This design was run with modified .lib files in place of the original ASAP7 PDK's. Gate delays, capacitances and power were changed (see the excerpt below), so these are not the results of the original ASAP7. The PDK's .lef, .gds and wire RC files are unchanged.

[src/rtl/instruction_fetch_if.sv]
// Instruction-memory read bus between the fetch stage (master) and the memory (slave).
// One request is outstanding at a time; mem_ack/mem_err only mean something while mem_req is high.
interface instruction_fetch_if;
  logic        mem_req;
  logic [31:0] mem_addr;
  logic        mem_ack;
  logic        mem_err;
  logic [31:0] mem_rdata;

  modport master (
    output mem_req,
    output mem_addr,
    input  mem_ack,
    input  mem_err,
    input  mem_rdata
  );

  modport slave (
    input  mem_req,
    input  mem_addr,
    output mem_ack,
    output mem_err,
    output mem_rdata
  );
endinterface

[src/rtl/instruction_fetch.sv]
// Fetch stage: reads one instruction per PC over the memory bus, holds it for decode,
// and pulses the PC block's enable exactly once per instruction decode accepts.
module instruction_fetch #(
  parameter int unsigned TIMEOUT = 16,
  parameter int unsigned CNT_W   = 32
) (
  input  logic                clock,
  input  logic                reset,
  input  logic [31:0]         pc_in,
  output logic                pc_en,
  instruction_fetch_if.master mem,
  output logic [31:0]         instr_out,
  output logic [31:0]         instr_pc,
  output logic                instr_valid,
  input  logic                decode_ready,
  output logic                fetch_fault,
  output logic [CNT_W-1:0]    fetch_count
);

  localparam logic [31:0] NOP = 32'h0000_0013;
  localparam int unsigned TO_W = (TIMEOUT > 1) ? $clog2(TIMEOUT) : 1;
  localparam logic [TO_W-1:0] TO_LAST = TO_W'(TIMEOUT - 1);

  typedef enum logic [1:0] {
    IDLE  = 2'd0,
    REQ   = 2'd1,
    HOLD  = 2'd2,
    FAULT = 2'd3
  } state_e;

  state_e            state_q, state_d;
  logic [31:0]       instr_out_q, instr_out_d;
  logic [31:0]       instr_pc_q, instr_pc_d;
  logic [CNT_W-1:0]  count_q, count_d;
  logic [TO_W-1:0]   to_cnt_q, to_cnt_d;

  // State register: every flop, including the held instruction, has a defined reset value.
  always_ff @(posedge clock or posedge reset) begin
    if (reset) begin
      state_q     <= IDLE;
      instr_out_q <= NOP;
      instr_pc_q  <= '0;
      count_q     <= '0;
      to_cnt_q    <= '0;
    end else begin
      // NOTE: non-blocking assignments so every flop samples the pre-edge value of the others.
      state_q     <= state_d;
      instr_out_q <= instr_out_d;
      instr_pc_q  <= instr_pc_d;
      count_q     <= count_d;
      to_cnt_q    <= to_cnt_d;
    end
  end

  // Next-state and datapath updates.
  always_comb begin
    // NOTE: default every target first so no path through the case infers a latch.
    state_d     = state_q;
    instr_out_d = instr_out_q;
    instr_pc_d  = instr_pc_q;
    count_d     = count_q;
    to_cnt_d    = to_cnt_q;
    case (state_q)
      IDLE: begin
        state_d  = REQ;
        to_cnt_d = '0;
      end
      REQ: begin
        // A bus error beats a simultaneous ack: the returned word is not trusted.
        if (mem.mem_err) begin
          state_d = FAULT;
        end else if (mem.mem_ack) begin
          instr_out_d = mem.mem_rdata;
          instr_pc_d  = pc_in;
          state_d     = HOLD;
        end else if ((TIMEOUT != 0) && (to_cnt_q == TO_LAST)) begin
          state_d = FAULT;
        end else begin
          to_cnt_d = to_cnt_q + 1'b1;
        end
      end
      HOLD: begin
        if (decode_ready) begin
          count_d  = count_q + 1'b1;
          to_cnt_d = '0;
          state_d  = REQ;
        end
      end
      FAULT:   state_d = FAULT;
      default: state_d = IDLE;
    endcase
  end

  // Outputs are pure decodes of the state; pc_en is the decode handshake itself.
  always_comb begin
    mem.mem_req  = (state_q == REQ);
    mem.mem_addr = pc_in;
    instr_valid  = (state_q == HOLD);
    pc_en        = (state_q == HOLD) && decode_ready;
    fetch_fault  = (state_q == FAULT);
    instr_out    = instr_out_q;
    instr_pc     = instr_pc_q;
    fetch_count  = count_q;
  end

endmodule

[src/flat_wrapper.sv]
// flat-port wrapper written by rule: the top's interface ports become plain ports
module instruction_fetch_flat 
#(
  parameter int unsigned TIMEOUT = 16,
  parameter int unsigned CNT_W   = 32
)
  (clock, reset, pc_in, pc_en, instr_out, instr_pc, instr_valid, decode_ready, fetch_fault, fetch_count, mem_mem_req, mem_mem_addr, mem_mem_ack, mem_mem_err, mem_mem_rdata);
  instruction_fetch_if mem_i ();
  input  logic clock;
  input  logic reset;
  input  logic [31:0] pc_in;
  output logic pc_en;
  output logic [31:0] instr_out;
  output logic [31:0] instr_pc;
  output logic instr_valid;
  input  logic decode_ready;
  output logic fetch_fault;
  output logic [CNT_W-1:0] fetch_count;
  output wire logic [$bits(mem_i.mem_req)-1:0] mem_mem_req;
  output wire logic [$bits(mem_i.mem_addr)-1:0] mem_mem_addr;
  input wire logic [$bits(mem_i.mem_ack)-1:0] mem_mem_ack;
  input wire logic [$bits(mem_i.mem_err)-1:0] mem_mem_err;
  input wire logic [$bits(mem_i.mem_rdata)-1:0] mem_mem_rdata;
  assign mem_mem_req = mem_i.mem_req;
  assign mem_mem_addr = mem_i.mem_addr;
  assign mem_i.mem_ack = mem_mem_ack;
  assign mem_i.mem_err = mem_mem_err;
  assign mem_i.mem_rdata = mem_mem_rdata;
  instruction_fetch #(.TIMEOUT(TIMEOUT), .CNT_W(CNT_W)) u_core (.clock(clock), .reset(reset), .pc_in(pc_in), .pc_en(pc_en), .mem(mem_i), .instr_out(instr_out), .instr_pc(instr_pc), .instr_valid(instr_valid), .decode_ready(decode_ready), .fetch_fault(fetch_fault), .fetch_count(fetch_count));
endmodule
[config.mk]
export PLATFORM = asap7
export DESIGN_NAME = instruction_fetch_flat
export DESIGN_NICKNAME = d
export VERILOG_FILES = /design/src/rtl/instruction_fetch_if.sv /design/src/rtl/instruction_fetch.sv /design/src/flat_wrapper.sv
export SDC_FILE = /design/constraint.sdc
export NUM_CORES = 1
export LEC_CHECK = 0
export BUFFER_PORTS_ARGS = -buffer_cell BUFx3_ASAP7_75t_R
export CAP_MARGIN = 10
export CORE_UTILIZATION = 35
export CORNER = TC
export DETAILED_ROUTE_END_ITERATION = 8
export HOLD_SLACK_MARGIN = 15.0
export SYNTH_ARGS = -nofsm -noshare
export SYNTH_HDL_FRONTEND = slang
export SYNTH_SLANG_ARGS = --single-unit
export TC_NLDM_LIB_FILES = /design/modified/asap7sc7p5t_AO_RVT_TT_nldm_211120.lib /design/modified/asap7sc7p5t_INVBUF_RVT_TT_nldm_220122.lib /design/modified/asap7sc7p5t_OA_RVT_TT_nldm_211120.lib /design/modified/asap7sc7p5t_SIMPLE_RVT_TT_nldm_211120.lib /design/modified/asap7sc7p5t_SEQ_RVT_TT_nldm_220123.lib
[constraint.sdc]
# times in ps, capacitances in fF
create_clock -name clock -period 695 [get_ports clock]
set_clock_uncertainty 10 [all_clocks]
set_input_delay 34.75 -clock clock [delete_from_list [all_inputs] [get_ports clock]]
set_output_delay 34.75 -clock clock [all_outputs]
set_load 1 [all_outputs]
[asap7_excerpts/config.mk]
# Excerpt of asap7/config.mk
# A value set with ?= is a default, which the design's own settings replace.
export DONT_USE_CELLS          = *x1p*_ASAP7* *xp*_ASAP7*
export DONT_USE_CELLS          += SDF* ICG*
export IO_PLACER_H             ?= M4
export IO_PLACER_V             ?= M5
export PLACE_DENSITY ?= 0.60
export MIN_ROUTING_LAYER       ?= M2
export MIN_CLK_ROUTING_LAYER   ?= M4
export MAX_ROUTING_LAYER       ?= M7
[asap7_excerpts/tech.lef]
# Excerpt of asap7/lef/asap7_tech_1x_201209.lef
LAYER M2
  TYPE ROUTING ;
  DIRECTION HORIZONTAL ;
  WIDTH 0.018 ;
  PITCH 0.045 0.036 ;
END M2
LAYER M3
  TYPE ROUTING ;
  DIRECTION VERTICAL ;
  PITCH 0.036 ;
  WIDTH 0.018 ;
END M3
LAYER M4
  TYPE ROUTING ;
  DIRECTION HORIZONTAL ;
  PITCH 0.048 ;
  WIDTH 0.024 ;
END M4
LAYER M5
  TYPE ROUTING ;
  DIRECTION VERTICAL ;
  PITCH 0.048 ;
  WIDTH 0.024 ;
END M5
LAYER M6
  TYPE ROUTING ;
  DIRECTION HORIZONTAL ;
  PITCH 0.064 ;
  WIDTH 0.032 ;
END M6
LAYER M7
  TYPE ROUTING ;
  DIRECTION VERTICAL ;
  PITCH 0.064 ;
  WIDTH 0.032 ;
  TYPE ROUTING ;
  DIRECTION VERTICAL ;
END M7
# Excerpt of asap7/lef/asap7sc7p5t_28_R_1x_220121a.lef
SITE asap7sc7p5t
  CLASS CORE ;
  SIZE 0.054 BY 0.270 ;
END asap7sc7p5t
[asap7_excerpts/setRC.tcl]
# Excerpt of asap7/setRC.tcl
# Resistance in kohm and capacitance in fF, per um of wire. Final timing uses extracted values instead.
set_layer_rc -layer M2 -resistance 4.62311E-02 -capacitance 1.84542E-01
set_layer_rc -layer M3 -resistance 3.63251E-02 -capacitance 1.53955E-01
set_layer_rc -layer M4 -resistance 2.03083E-02 -capacitance 1.89434E-01
set_layer_rc -layer M5 -resistance 1.93005E-02 -capacitance 1.71593E-01
set_layer_rc -layer M6 -resistance 1.18619E-02 -capacitance 1.76146E-01
set_layer_rc -layer M7 -resistance 1.25311E-02 -capacitance 1.47030E-01
set_wire_rc -signal -resistance 3.23151E-02 -capacitance 1.73323E-01
set_wire_rc -clock -resistance 5.13971E-02 -capacitance 1.44549E-01
[asap7_excerpts/modified/cells.lib]
/* modified .lib (not the original values) */
/* Excerpt of the modified library that the flow read. Cells: for some kinds of gate, the type with
   the most total area after synthesis. Some cells of the worst setup path after layout are
   included. Delay tables are given for some arcs of that path, cut to the rows and columns near its
   slews and loads. Of an arc's conditions, only those that set its delay on the path are kept.
   Further tables are examples, with their first few index points only. Units and nominal
   conditions, the same in each file, are given once. Other cells, attributes and tables are
   omitted. */
/* /design/modified/asap7sc7p5t_AO_RVT_TT_nldm_211120.lib (modified) */
library (asap7sc7p5t_AO_RVT_TT_nldm_211120) {
  delay_model : table_lookup;
  capacitive_load_unit (1,ff);
  leakage_power_unit : "1pW";
  time_unit : "1ps";
  voltage_unit : "1V";
  input_threshold_pct_fall : 50;
  input_threshold_pct_rise : 50;
  nom_voltage : 0.7;
  output_threshold_pct_fall : 50;
  output_threshold_pct_rise : 50;
  slew_lower_threshold_pct_fall : 10;
  slew_lower_threshold_pct_rise : 10;
  slew_upper_threshold_pct_fall : 90;
  slew_upper_threshold_pct_rise : 90;
  lu_table_template (delay_template_7x7_x1) {
    variable_1 : input_net_transition;
    variable_2 : total_output_net_capacitance;
  }
  cell (AO221x1_ASAP7_75t_R) {
    area : 0.1458;
    leakage_power () {
      value : 127.677;
    }
    pin (Y) {
      direction : output;
      function : "(A1 * A2) + (B1 * B2) + (C)";
      timing () {
        related_pin : "A1";
        timing_sense : positive_unate;
        timing_type : combinational;
        cell_rise (delay_template_7x7_x1) {
          index_1 ("5, 10, 20");
          index_2 ("0.72, 1.44, 2.88");
          values ( \
            "16.2612, 18.6779, 22.8214", \
            "17.1762, 19.5907, 23.7339", \
            "19.2484, 21.6685, 25.8003" \
          );
        }
      }
    }
    pin (A1) {
      direction : input;
      capacitance : 0.349213;
    }
    pin (A2) {
      direction : input;
      capacitance : 0.323828;
    }
    pin (B1) {
      direction : input;
      capacitance : 0.383199;
    }
    pin (B2) {
      direction : input;
      capacitance : 0.358866;
    }
    pin (C) {
      direction : input;
      capacitance : 0.356427;
    }
  }
}
/* /design/modified/asap7sc7p5t_INVBUF_RVT_TT_nldm_220122.lib (modified) */
library (asap7sc7p5t_INVBUF_RVT_TT_nldm_211120) {
  lu_table_template (delay_template_7x7_x1) {
    variable_1 : input_net_transition;
    variable_2 : total_output_net_capacitance;
  }
  cell (BUFx2_ASAP7_75t_R) {
    area : 0.0729;
    leakage_power () {
      value : 169.168;
    }
    pin (Y) {
      direction : output;
      function : "A";
      timing () {
        related_pin : "A";
        timing_sense : positive_unate;
        timing_type : combinational;
        cell_rise (delay_template_7x7_x1) {
          index_1 ("10, 20");
          index_2 ("1.44, 2.88, 5.76");
          values ( \
            "16.2869, 19.112, 24.4076", \
            "19.0986, 21.9429, 27.1202" \
          );
        }
      }
    }
    pin (A) {
      direction : input;
      capacitance : 0.384681;
    }
  }
  cell (INVx1_ASAP7_75t_R) {
    area : 0.04374;
    leakage_power () {
      value : 33.2532;
    }
    pin (Y) {
      direction : output;
      function : "!A";
      timing () {
        related_pin : "A";
        timing_sense : negative_unate;
        timing_type : combinational;
        cell_fall (delay_template_7x7_x1) {
          index_1 ("40, 80, 160");
          index_2 ("0.72, 1.44, 2.88");
          values ( \
            "10.3498, 13.9016, 19.1749", \
            "13.5389, 18.5, 25.8933", \
            "17.5644, 24.3663, 34.6051" \
          );
        }
      }
    }
    pin (A) {
      direction : input;
      capacitance : 0.446348;
    }
  }
}
/* /design/modified/asap7sc7p5t_OA_RVT_TT_nldm_211120.lib (modified) */
library (asap7sc7p5t_OA_RVT_TT_nldm_211120) {
  lu_table_template (delay_template_7x7_x1) {
    variable_1 : input_net_transition;
    variable_2 : total_output_net_capacitance;
  }
  power_lut_template (power_template_7x7_x1) {
    variable_1 : input_transition_time;
    variable_2 : total_output_net_capacitance;
  }
  cell (OA21x2_ASAP7_75t_R) {
    area : 0.10206;
    leakage_power () {
      value : 124.475;
    }
    pin (Y) {
      direction : output;
      function : "(A1 * B) + (A2 * B)";
      timing () {
        related_pin : "B";
        timing_sense : positive_unate;
        timing_type : combinational;
        when : "(A1 * !A2)";
        cell_rise (delay_template_7x7_x1) {
          index_1 ("10, 20, 40");
          index_2 ("1.44, 2.88, 5.76");
          values ( \
            "22.7142, 26.3534, 32.6825", \
            "24.9801, 28.6135, 34.9311", \
            "29.0022, 32.6798, 39.0527" \
          );
        }
      }
      internal_power () {
        related_pin : "B";
        when : "(!A1 * A2)";
        rise_power (power_template_7x7_x1) {
          index_1 ("5, 10, 20");
          index_2 ("1.44, 2.88, 5.76");
          values ( \
            "0.164767, 0.172729, 0.180807", \
            "0.161254, 0.168976, 0.177261", \
            "0.157284, 0.16086, 0.169858" \
          );
        }
      }
    }
    pin (A1) {
      direction : input;
      capacitance : 0.427107;
    }
    pin (A2) {
      direction : input;
      capacitance : 0.450366;
    }
    pin (B) {
      direction : input;
      capacitance : 0.440944;
    }
  }
}
/* /design/modified/asap7sc7p5t_SIMPLE_RVT_TT_nldm_211120.lib (modified) */
library (asap7sc7p5t_SIMPLE_RVT_TT_nldm_211120) {
  lu_table_template (delay_template_7x7_x1) {
    variable_1 : input_net_transition;
    variable_2 : total_output_net_capacitance;
  }
  power_lut_template (power_template_7x7_x1) {
    variable_1 : input_transition_time;
    variable_2 : total_output_net_capacitance;
  }
  cell (AND2x2_ASAP7_75t_R) {
    area : 0.08748;
    leakage_power () {
      value : 91.3695;
    }
    pin (Y) {
      direction : output;
      function : "(A * B)";
      timing () {
        related_pin : "A";
        timing_sense : positive_unate;
        timing_type : combinational;
        cell_rise (delay_template_7x7_x1) {
          index_1 ("5, 10");
          index_2 ("1.44, 2.88");
          values ( \
            "18.0519, 21.3806", \
            "19.1771, 22.4958" \
          );
        }
      }
    }
    pin (A) {
      direction : input;
      capacitance : 0.410827;
    }
    pin (B) {
      direction : input;
      capacitance : 0.447374;
    }
  }
  cell (NAND2x1_ASAP7_75t_R) {
    area : 0.08748;
    leakage_power () {
      value : 96.7096;
    }
    pin (Y) {
      direction : output;
      function : "(!A) + (!B)";
      timing () {
        related_pin : "B";
        timing_sense : negative_unate;
        timing_type : combinational;
        cell_rise (delay_template_7x7_x1) {
          index_1 ("160, 320");
          index_2 ("0.72, 1.44, 2.88");
          values ( \
            "27.8018, 35.1019, 46.4986", \
            "39.4429, 48.9441, 64.7605" \
          );
        }
      }
      internal_power () {
        related_pin : "B";
        rise_power (power_template_7x7_x1) {
          index_1 ("5, 10, 20");
          index_2 ("0.72, 1.44");
          values ( \
            "0.157055, 0.163302", \
            "0.150876, 0.155771", \
            "0.144764, 0.148488" \
          );
        }
      }
    }
    pin (A) {
      direction : input;
      capacitance : 1.04959;
    }
    pin (B) {
      direction : input;
      capacitance : 1.04975;
    }
  }
  cell (NOR2x1_ASAP7_75t_R) {
    area : 0.08748;
    leakage_power () {
      value : 100.117;
    }
    pin (Y) {
      direction : output;
      function : "(!A * !B)";
      timing () {
        related_pin : "A";
        timing_sense : negative_unate;
        timing_type : combinational;
        cell_rise (delay_template_7x7_x1) {
          index_1 ("5, 10");
          index_2 ("0.72, 1.44");
          values ( \
            "8.07165, 10.5117", \
            "9.37932, 11.8386" \
          );
        }
      }
    }
    pin (A) {
      direction : input;
      capacitance : 0.741006;
    }
    pin (B) {
      direction : input;
      capacitance : 0.752713;
    }
  }
  cell (OR4x1_ASAP7_75t_R) {
    area : 0.10206;
    leakage_power () {
      value : 104.816;
    }
    pin (Y) {
      direction : output;
      function : "(A) + (B) + (C) + (D)";
      timing () {
        related_pin : "A";
        timing_sense : positive_unate;
        timing_type : combinational;
        cell_fall (delay_template_7x7_x1) {
          index_1 ("20, 40");
          index_2 ("0.72, 1.44");
          values ( \
            "27.2022, 30.3836", \
            "31.6736, 34.8325" \
          );
        }
      }
    }
    pin (A) {
      direction : input;
      capacitance : 0.465016;
    }
    pin (B) {
      direction : input;
      capacitance : 0.430447;
    }
    pin (C) {
      direction : input;
      capacitance : 0.427266;
    }
    pin (D) {
      direction : input;
      capacitance : 0.442441;
    }
  }
  cell (TIEHIx1_ASAP7_75t_R) {
    area : 0.04374;
    leakage_power () {
      value : 0.885601;
    }
    pin (H) {
      direction : output;
      function : "1";
    }
  }
  cell (XNOR2x2_ASAP7_75t_R) {
    area : 0.16038;
    leakage_power () {
      value : 149.018;
    }
    pin (Y) {
      direction : output;
      function : "(A * B) + (!A * !B)";
      timing () {
        related_pin : "A";
        timing_sense : positive_unate;
        timing_type : combinational;
        when : "B";
        cell_rise (delay_template_7x7_x1) {
          index_1 ("5, 10");
          index_2 ("1.44, 2.88, 5.76");
          values ( \
            "13.8533, 16.1913, 20.2063", \
            "14.5838, 16.9214, 20.9372" \
          );
        }
      }
    }
    pin (A) {
      direction : input;
      capacitance : 0.836483;
    }
    pin (B) {
      direction : input;
      capacitance : 0.808699;
    }
  }
}
/* /design/modified/asap7sc7p5t_SEQ_RVT_TT_nldm_220123.lib (modified) */
library (asap7sc7p5t_SEQ_RVT_TT_nldm_220123) {
  lu_table_template (delay_template_7x7) {
    variable_1 : input_net_transition;
    variable_2 : total_output_net_capacitance;
  }
  power_lut_template (passive_power_template_7x1) {
    variable_1 : input_transition_time;
  }
  cell (DFFASRHQNx1_ASAP7_75t_R) {
    area : 0.37908;
    leakage_power () {
      value : 219.302;
    }
    pin (QN) {
      direction : output;
      function : "IQN";
      timing () {
        related_pin : "CLK";
        timing_sense : non_unate;
        timing_type : rising_edge;
        cell_rise (delay_template_7x7) {
          index_1 ("20, 40");
          index_2 ("5.76, 11.52");
          values ( \
            "79.1452, 101.986", \
            "84.3886, 107.207" \
          );
        }
      }
    }
    pin (CLK) {
      direction : input;
      capacitance : 0.462899;
      internal_power () {
        when : "(!D * !RESETN * !SETN * !QN)";
        rise_power (passive_power_template_7x1) {
          index_1 ("5, 10, 20");
          values ( \
            "0.285705, 0.282596, 0.277374" \
          );
        }
      }
    }
    pin (D) {
      direction : input;
      capacitance : 0.561679;
    }
    pin (RESETN) {
      direction : input;
      capacitance : 0.73979;
    }
    pin (SETN) {
      direction : input;
      capacitance : 1.07945;
    }
    ff (IQN,IQNN) {
      clear : "!SETN";
      clocked_on : "CLK";
      next_state : "!D";
      preset : "!RESETN";
    }
  }
}
The following results are with the modified .lib, not the original.
# == Cells and area after synthesis, for the excerpt's cell types ==
# synth_cells_by_type
cell_type,count,area_um2
DFFASRHQNx1,102,38.666
OA21x2,64,6.532
NAND2x1,64,5.599
INVx1,105,4.593
XNOR2x2,23,3.689
BUFx2,43,3.135
OR4x1,19,1.939
NOR2x1,7,0.612
AND2x2,5,0.437
AO221x1,3,0.437
TIEHIx1,1,0.044
types not in the excerpt (16),74,8.763
total,510,74.445

# == Cell delays on the worst setup path of the routed design ==
# With extracted wires. A load is pins plus wire; the timer also models wire resistance, so a delay can differ from the table's value at that load.
# layout_launch
path_type,flip-flop to flip-flop
launch_clock_arrival_ps,54.1
# layout_path_arcs
cell_type,arc,edges,wire_delay_in_ps,input_transition_ps,fanout,load_cap_fF,cell_delay_ps,out_arrival_ps
DFFASRHQNx1,CLK -> QN,rise -> rise,0.0,26.1,11,6.42,83.1,137.2
INVx1,A -> Y,rise -> fall,0.3,66.4,5,2.59,22.2,159.7
OR4x1,A -> Y,fall -> fall,0.1,25.7,1,0.90,29.3,189.1
BUFx6f,A -> Y,fall -> fall,0.1,12.4,129,110.71,30.3,219.4
NAND2x1,B -> Y,fall -> rise,86.7,279.6,1,0.61,35.2,341.3
OA21x2,B -> Y,rise -> rise,0.0,38.0,1,0.43,26.0,367.4
BUFx2,A -> Y,rise -> rise,0.0,16.0,1,0.69,16.5,383.9
# layout_capture
arrival_time_ps,383.9
required_time_ps,724.7
path_slack_ps,340.8

The following results are with the modified .lib, not the original.
==> results.md <==
* Status: completed
* Die area at 275 sq um
* Final Instance Area at 111 sq um
* Deepest clock path buffer count at 2
* Fillers at 1075
* Commonest non-fill, non-tap cells in the layout: BUFx3 (201), BUFx2 (199), INVx1 (104), DFFASRHQNx1 (102), TIEHIx1 (102)
* Vias in the first global route at 5845
* Clock transition at path regs at 26 ps
* Drt first pass iters at 4
* Yosys reg bits at 102
* Arrival @ worst endpoint at 384 ps
* Worst-Margin Slew at 297 ps
* Hold WC Path Type: in -> async
* Most common cell after layout, fill and taps aside: BUFx3
* Startpoint types: register
* DR WL/cell at 1.67 um
* Crit Path Class: reg -> reg
* H-tree depth at 3
* Worst hold margin at 16.2 ps
* Count of boundary I/O pins at 201
* Vias at 6175
* Clock Latency Late Sink at 55 ps
* CP delay by family, top: flip-flops
* GPL Wtd Cong at 0.546
* Worst Setup SP: u_core.state_q[1]
* Critical path, cell by cell: INVx1 > OR4x1 > BUFx6f > NAND2x1 > OA21x2 > BUFx2
* Maxcap violations at 0
* Largest net degree at the start of global routing at 130
* GR Util All Layers at 7.81%
* Required time of the critical path at 725 ps
* Period utilization at 51.0%
* F_max at 2820 MHz
* Pint at 0.000244 W
* Rel. slew slack at 7.31%
* R2r setup slk at 341 ps
* Power density cells at 3070 nW/um^2
* Final Hold Fails at 0
* Ys Warns at 1
* Non-Filler Instances at 1076
* Leakage at 98.2 nW
* Area post-placement at 94.2 sq um
* Site Rows at 53
* Syn avg cell area at 0.146 sq um
* Core area at 208 sq um
* Worst path bufs/invs at 3
* Flop pwr share at 49.2%
* First-pass GRT wire length at 2860 um
* Slew Viols, Final at 0
* Sw power at 0.0000979 W
* Register area at 38.7 sq um
* Layout cell share with drive strength beyond 1 at 53.5%
* Number of port buffers at 200
* Cell total after placement at 861
* Vias per cell at 5.74
* R2R Path Start: u_core.state_q[1]
* Die height at 16.6 um
* Area Growth Syn to Fin at 49.7%
* Clock net sink count at 102
* Grt ovf at 0
* Synth unique cells at 27
* Setup-failing EPs final at 0
* Cell area after synthesis at 74.4 sq um
* Fin nets at 1034
* Root buffer cell: BUFx4
* Initial cell density of the core at 35.8%
* Sequential area share after synthesis at 51.9%
* Wirelength, routed at 1790 um
* Crit end category: register
* Clock Power Share at 29.5%
* Peak VDD IR at 0.00106 V
* Crit-path max cell delay at 83 ps
* Routed Antenna Nets at 0
* Antenna cells at 0
* RSZ-0062 raised after global routing: false
* CP Max Fanout at 129
* Final HPWL DP at 1230 um
* Final setup TNS at 0 ps
* Multi-input logic area at 25.6 sq um
* Sw Ratio at 28.6%
* DRT iter0 DRCs at 163
* Gate power share at 21.3%
* Die X at 16.6 um
* Post-CTS setup buffer count at 0
* Tmin final at 354 ps
* Crit-path slowest cell: DFFASRHQNx1
* Cell count after synthesis at 510
* CTS tree: built
* CTS Buf Count at 9
* Post-route DRC at 0
[final timing paths]
check                                              end  cells after the start
worst max register to register     u_core.instr_pc[21]                      6
max in group asynchronous          u_core.instr_out[0]                      4
worst min-delay path            u_core.fetch_count[31]                      3
min in group clock                  u_core.to_cnt_q[1]                      6
worst max-delay path               u_core.instr_pc[21]                      6
worst min register to register  u_core.fetch_count[31]                      2
[cell type report]
type	instances	area share [%]
tie	102	4.00
multi-input combinational	244	23.0
clock buffer	11	1.61
sequential	102	34.7
tap	106	2.77
inverter	105	4.13
clock inverter	5	0.837
timing repair buffer	401	28.9
[sequential cells by signal, indices dropped and copies added, names as in the netlist]
register	flops
u_core.to_cnt_q	4
u_core.state_q	2
u_core.instr_out	32
u_core.instr_pc	32
u_core.fetch_count	32
[Yosys cell counts (all sizes together)]
| cell type | count | area, sq um |
|---|---|---|
| INV | 105 | 4.59 |
| DFFASRHQN | 102 | 38.7 |
| NAND2 | 65 | 5.74 |
| OA21 | 64 | 6.53 |
| BUF | 58 | 5.50 |
| XNOR2 | 31 | 5.09 |
| OR3 | 21 | 1.84 |
| OR4 | 20 | 2.06 |
| OR5 | 11 | 1.28 |
| NOR2 | 7 | 0.612 |
| OR2 | 6 | 0.525 |
| AND2 | 5 | 0.437 |
| AO21 | 4 | 0.350 |
| AO221 | 3 | 0.437 |
| AND3 | 2 | 0.175 |
| AND4 | 1 | 0.102 |
| AND5 | 1 | 0.117 |
| AOI21 | 1 | 0.117 |
| OA211 | 1 | 0.117 |
| OAI21 | 1 | 0.117 |
| TIEHI | 1 | 0.0437 |
[power groups by stage]
stage	sequential, W	combinational [W]	clock, W
after floorplan	0.000173	0.0000334	0
after global placement	0.000173	0.0000559	0
after detailed placement	0.000173	0.0000562	0
after CTS	0.000168	0.0000709	0.000103
after global routing	0.000169	0.0000773	0.000108
final	0.000168	0.0000729	0.000101
[through the flow]
step | power (W) | setup slack, ps | util [%]
after floorplan | 0.000206 | 349 | -
after global placement | 0.000229 | 415 | 45.3
after detailed placement | 0.000229 | 410 | 45.3
after CTS | 0.000342 | 393 | 52.8
after global routing | 0.000354 | 325 | 53.6
final | 0.000342 | 341 | 53.6
[worst register-to-register path, delay by kind of cell, from the launching register on]
kind | cells | stage delay, ps
compound gates | 1 | 26
flops | 1 | 83
buf+inv | 3 | 69
simple gates | 2 | 151
[metal layers]
metal	up-vias	wire (um)	track usage (%)
M6	0	2	0
M2	3296	700	18.7
M7	-	0	0
M5	2	85	3.03
M4	100	194	2.34
M3	429	811	14.5
M1	2348	-	-
[cell families (layout without fill, tap and decap cells)]
kind of cell	Yosys count	in the layout	synth area share [%]
buffers and inverters	163	522	13.6
AND/OR/NAND/NOR	139	139	17.3
flip-flops	102	102	51.9
AO/OA/AOI/OAI	74	74	10.3
XOR/XNOR	31	31	6.84
other	1	102	0.0588
[what timing repair did]
action                    in CTS  in global routing
hold endpoints to repair     118                 60
gates resized for setup        0                  0
hold buffers                 176                 23
(Power assumes the default switching activity.)
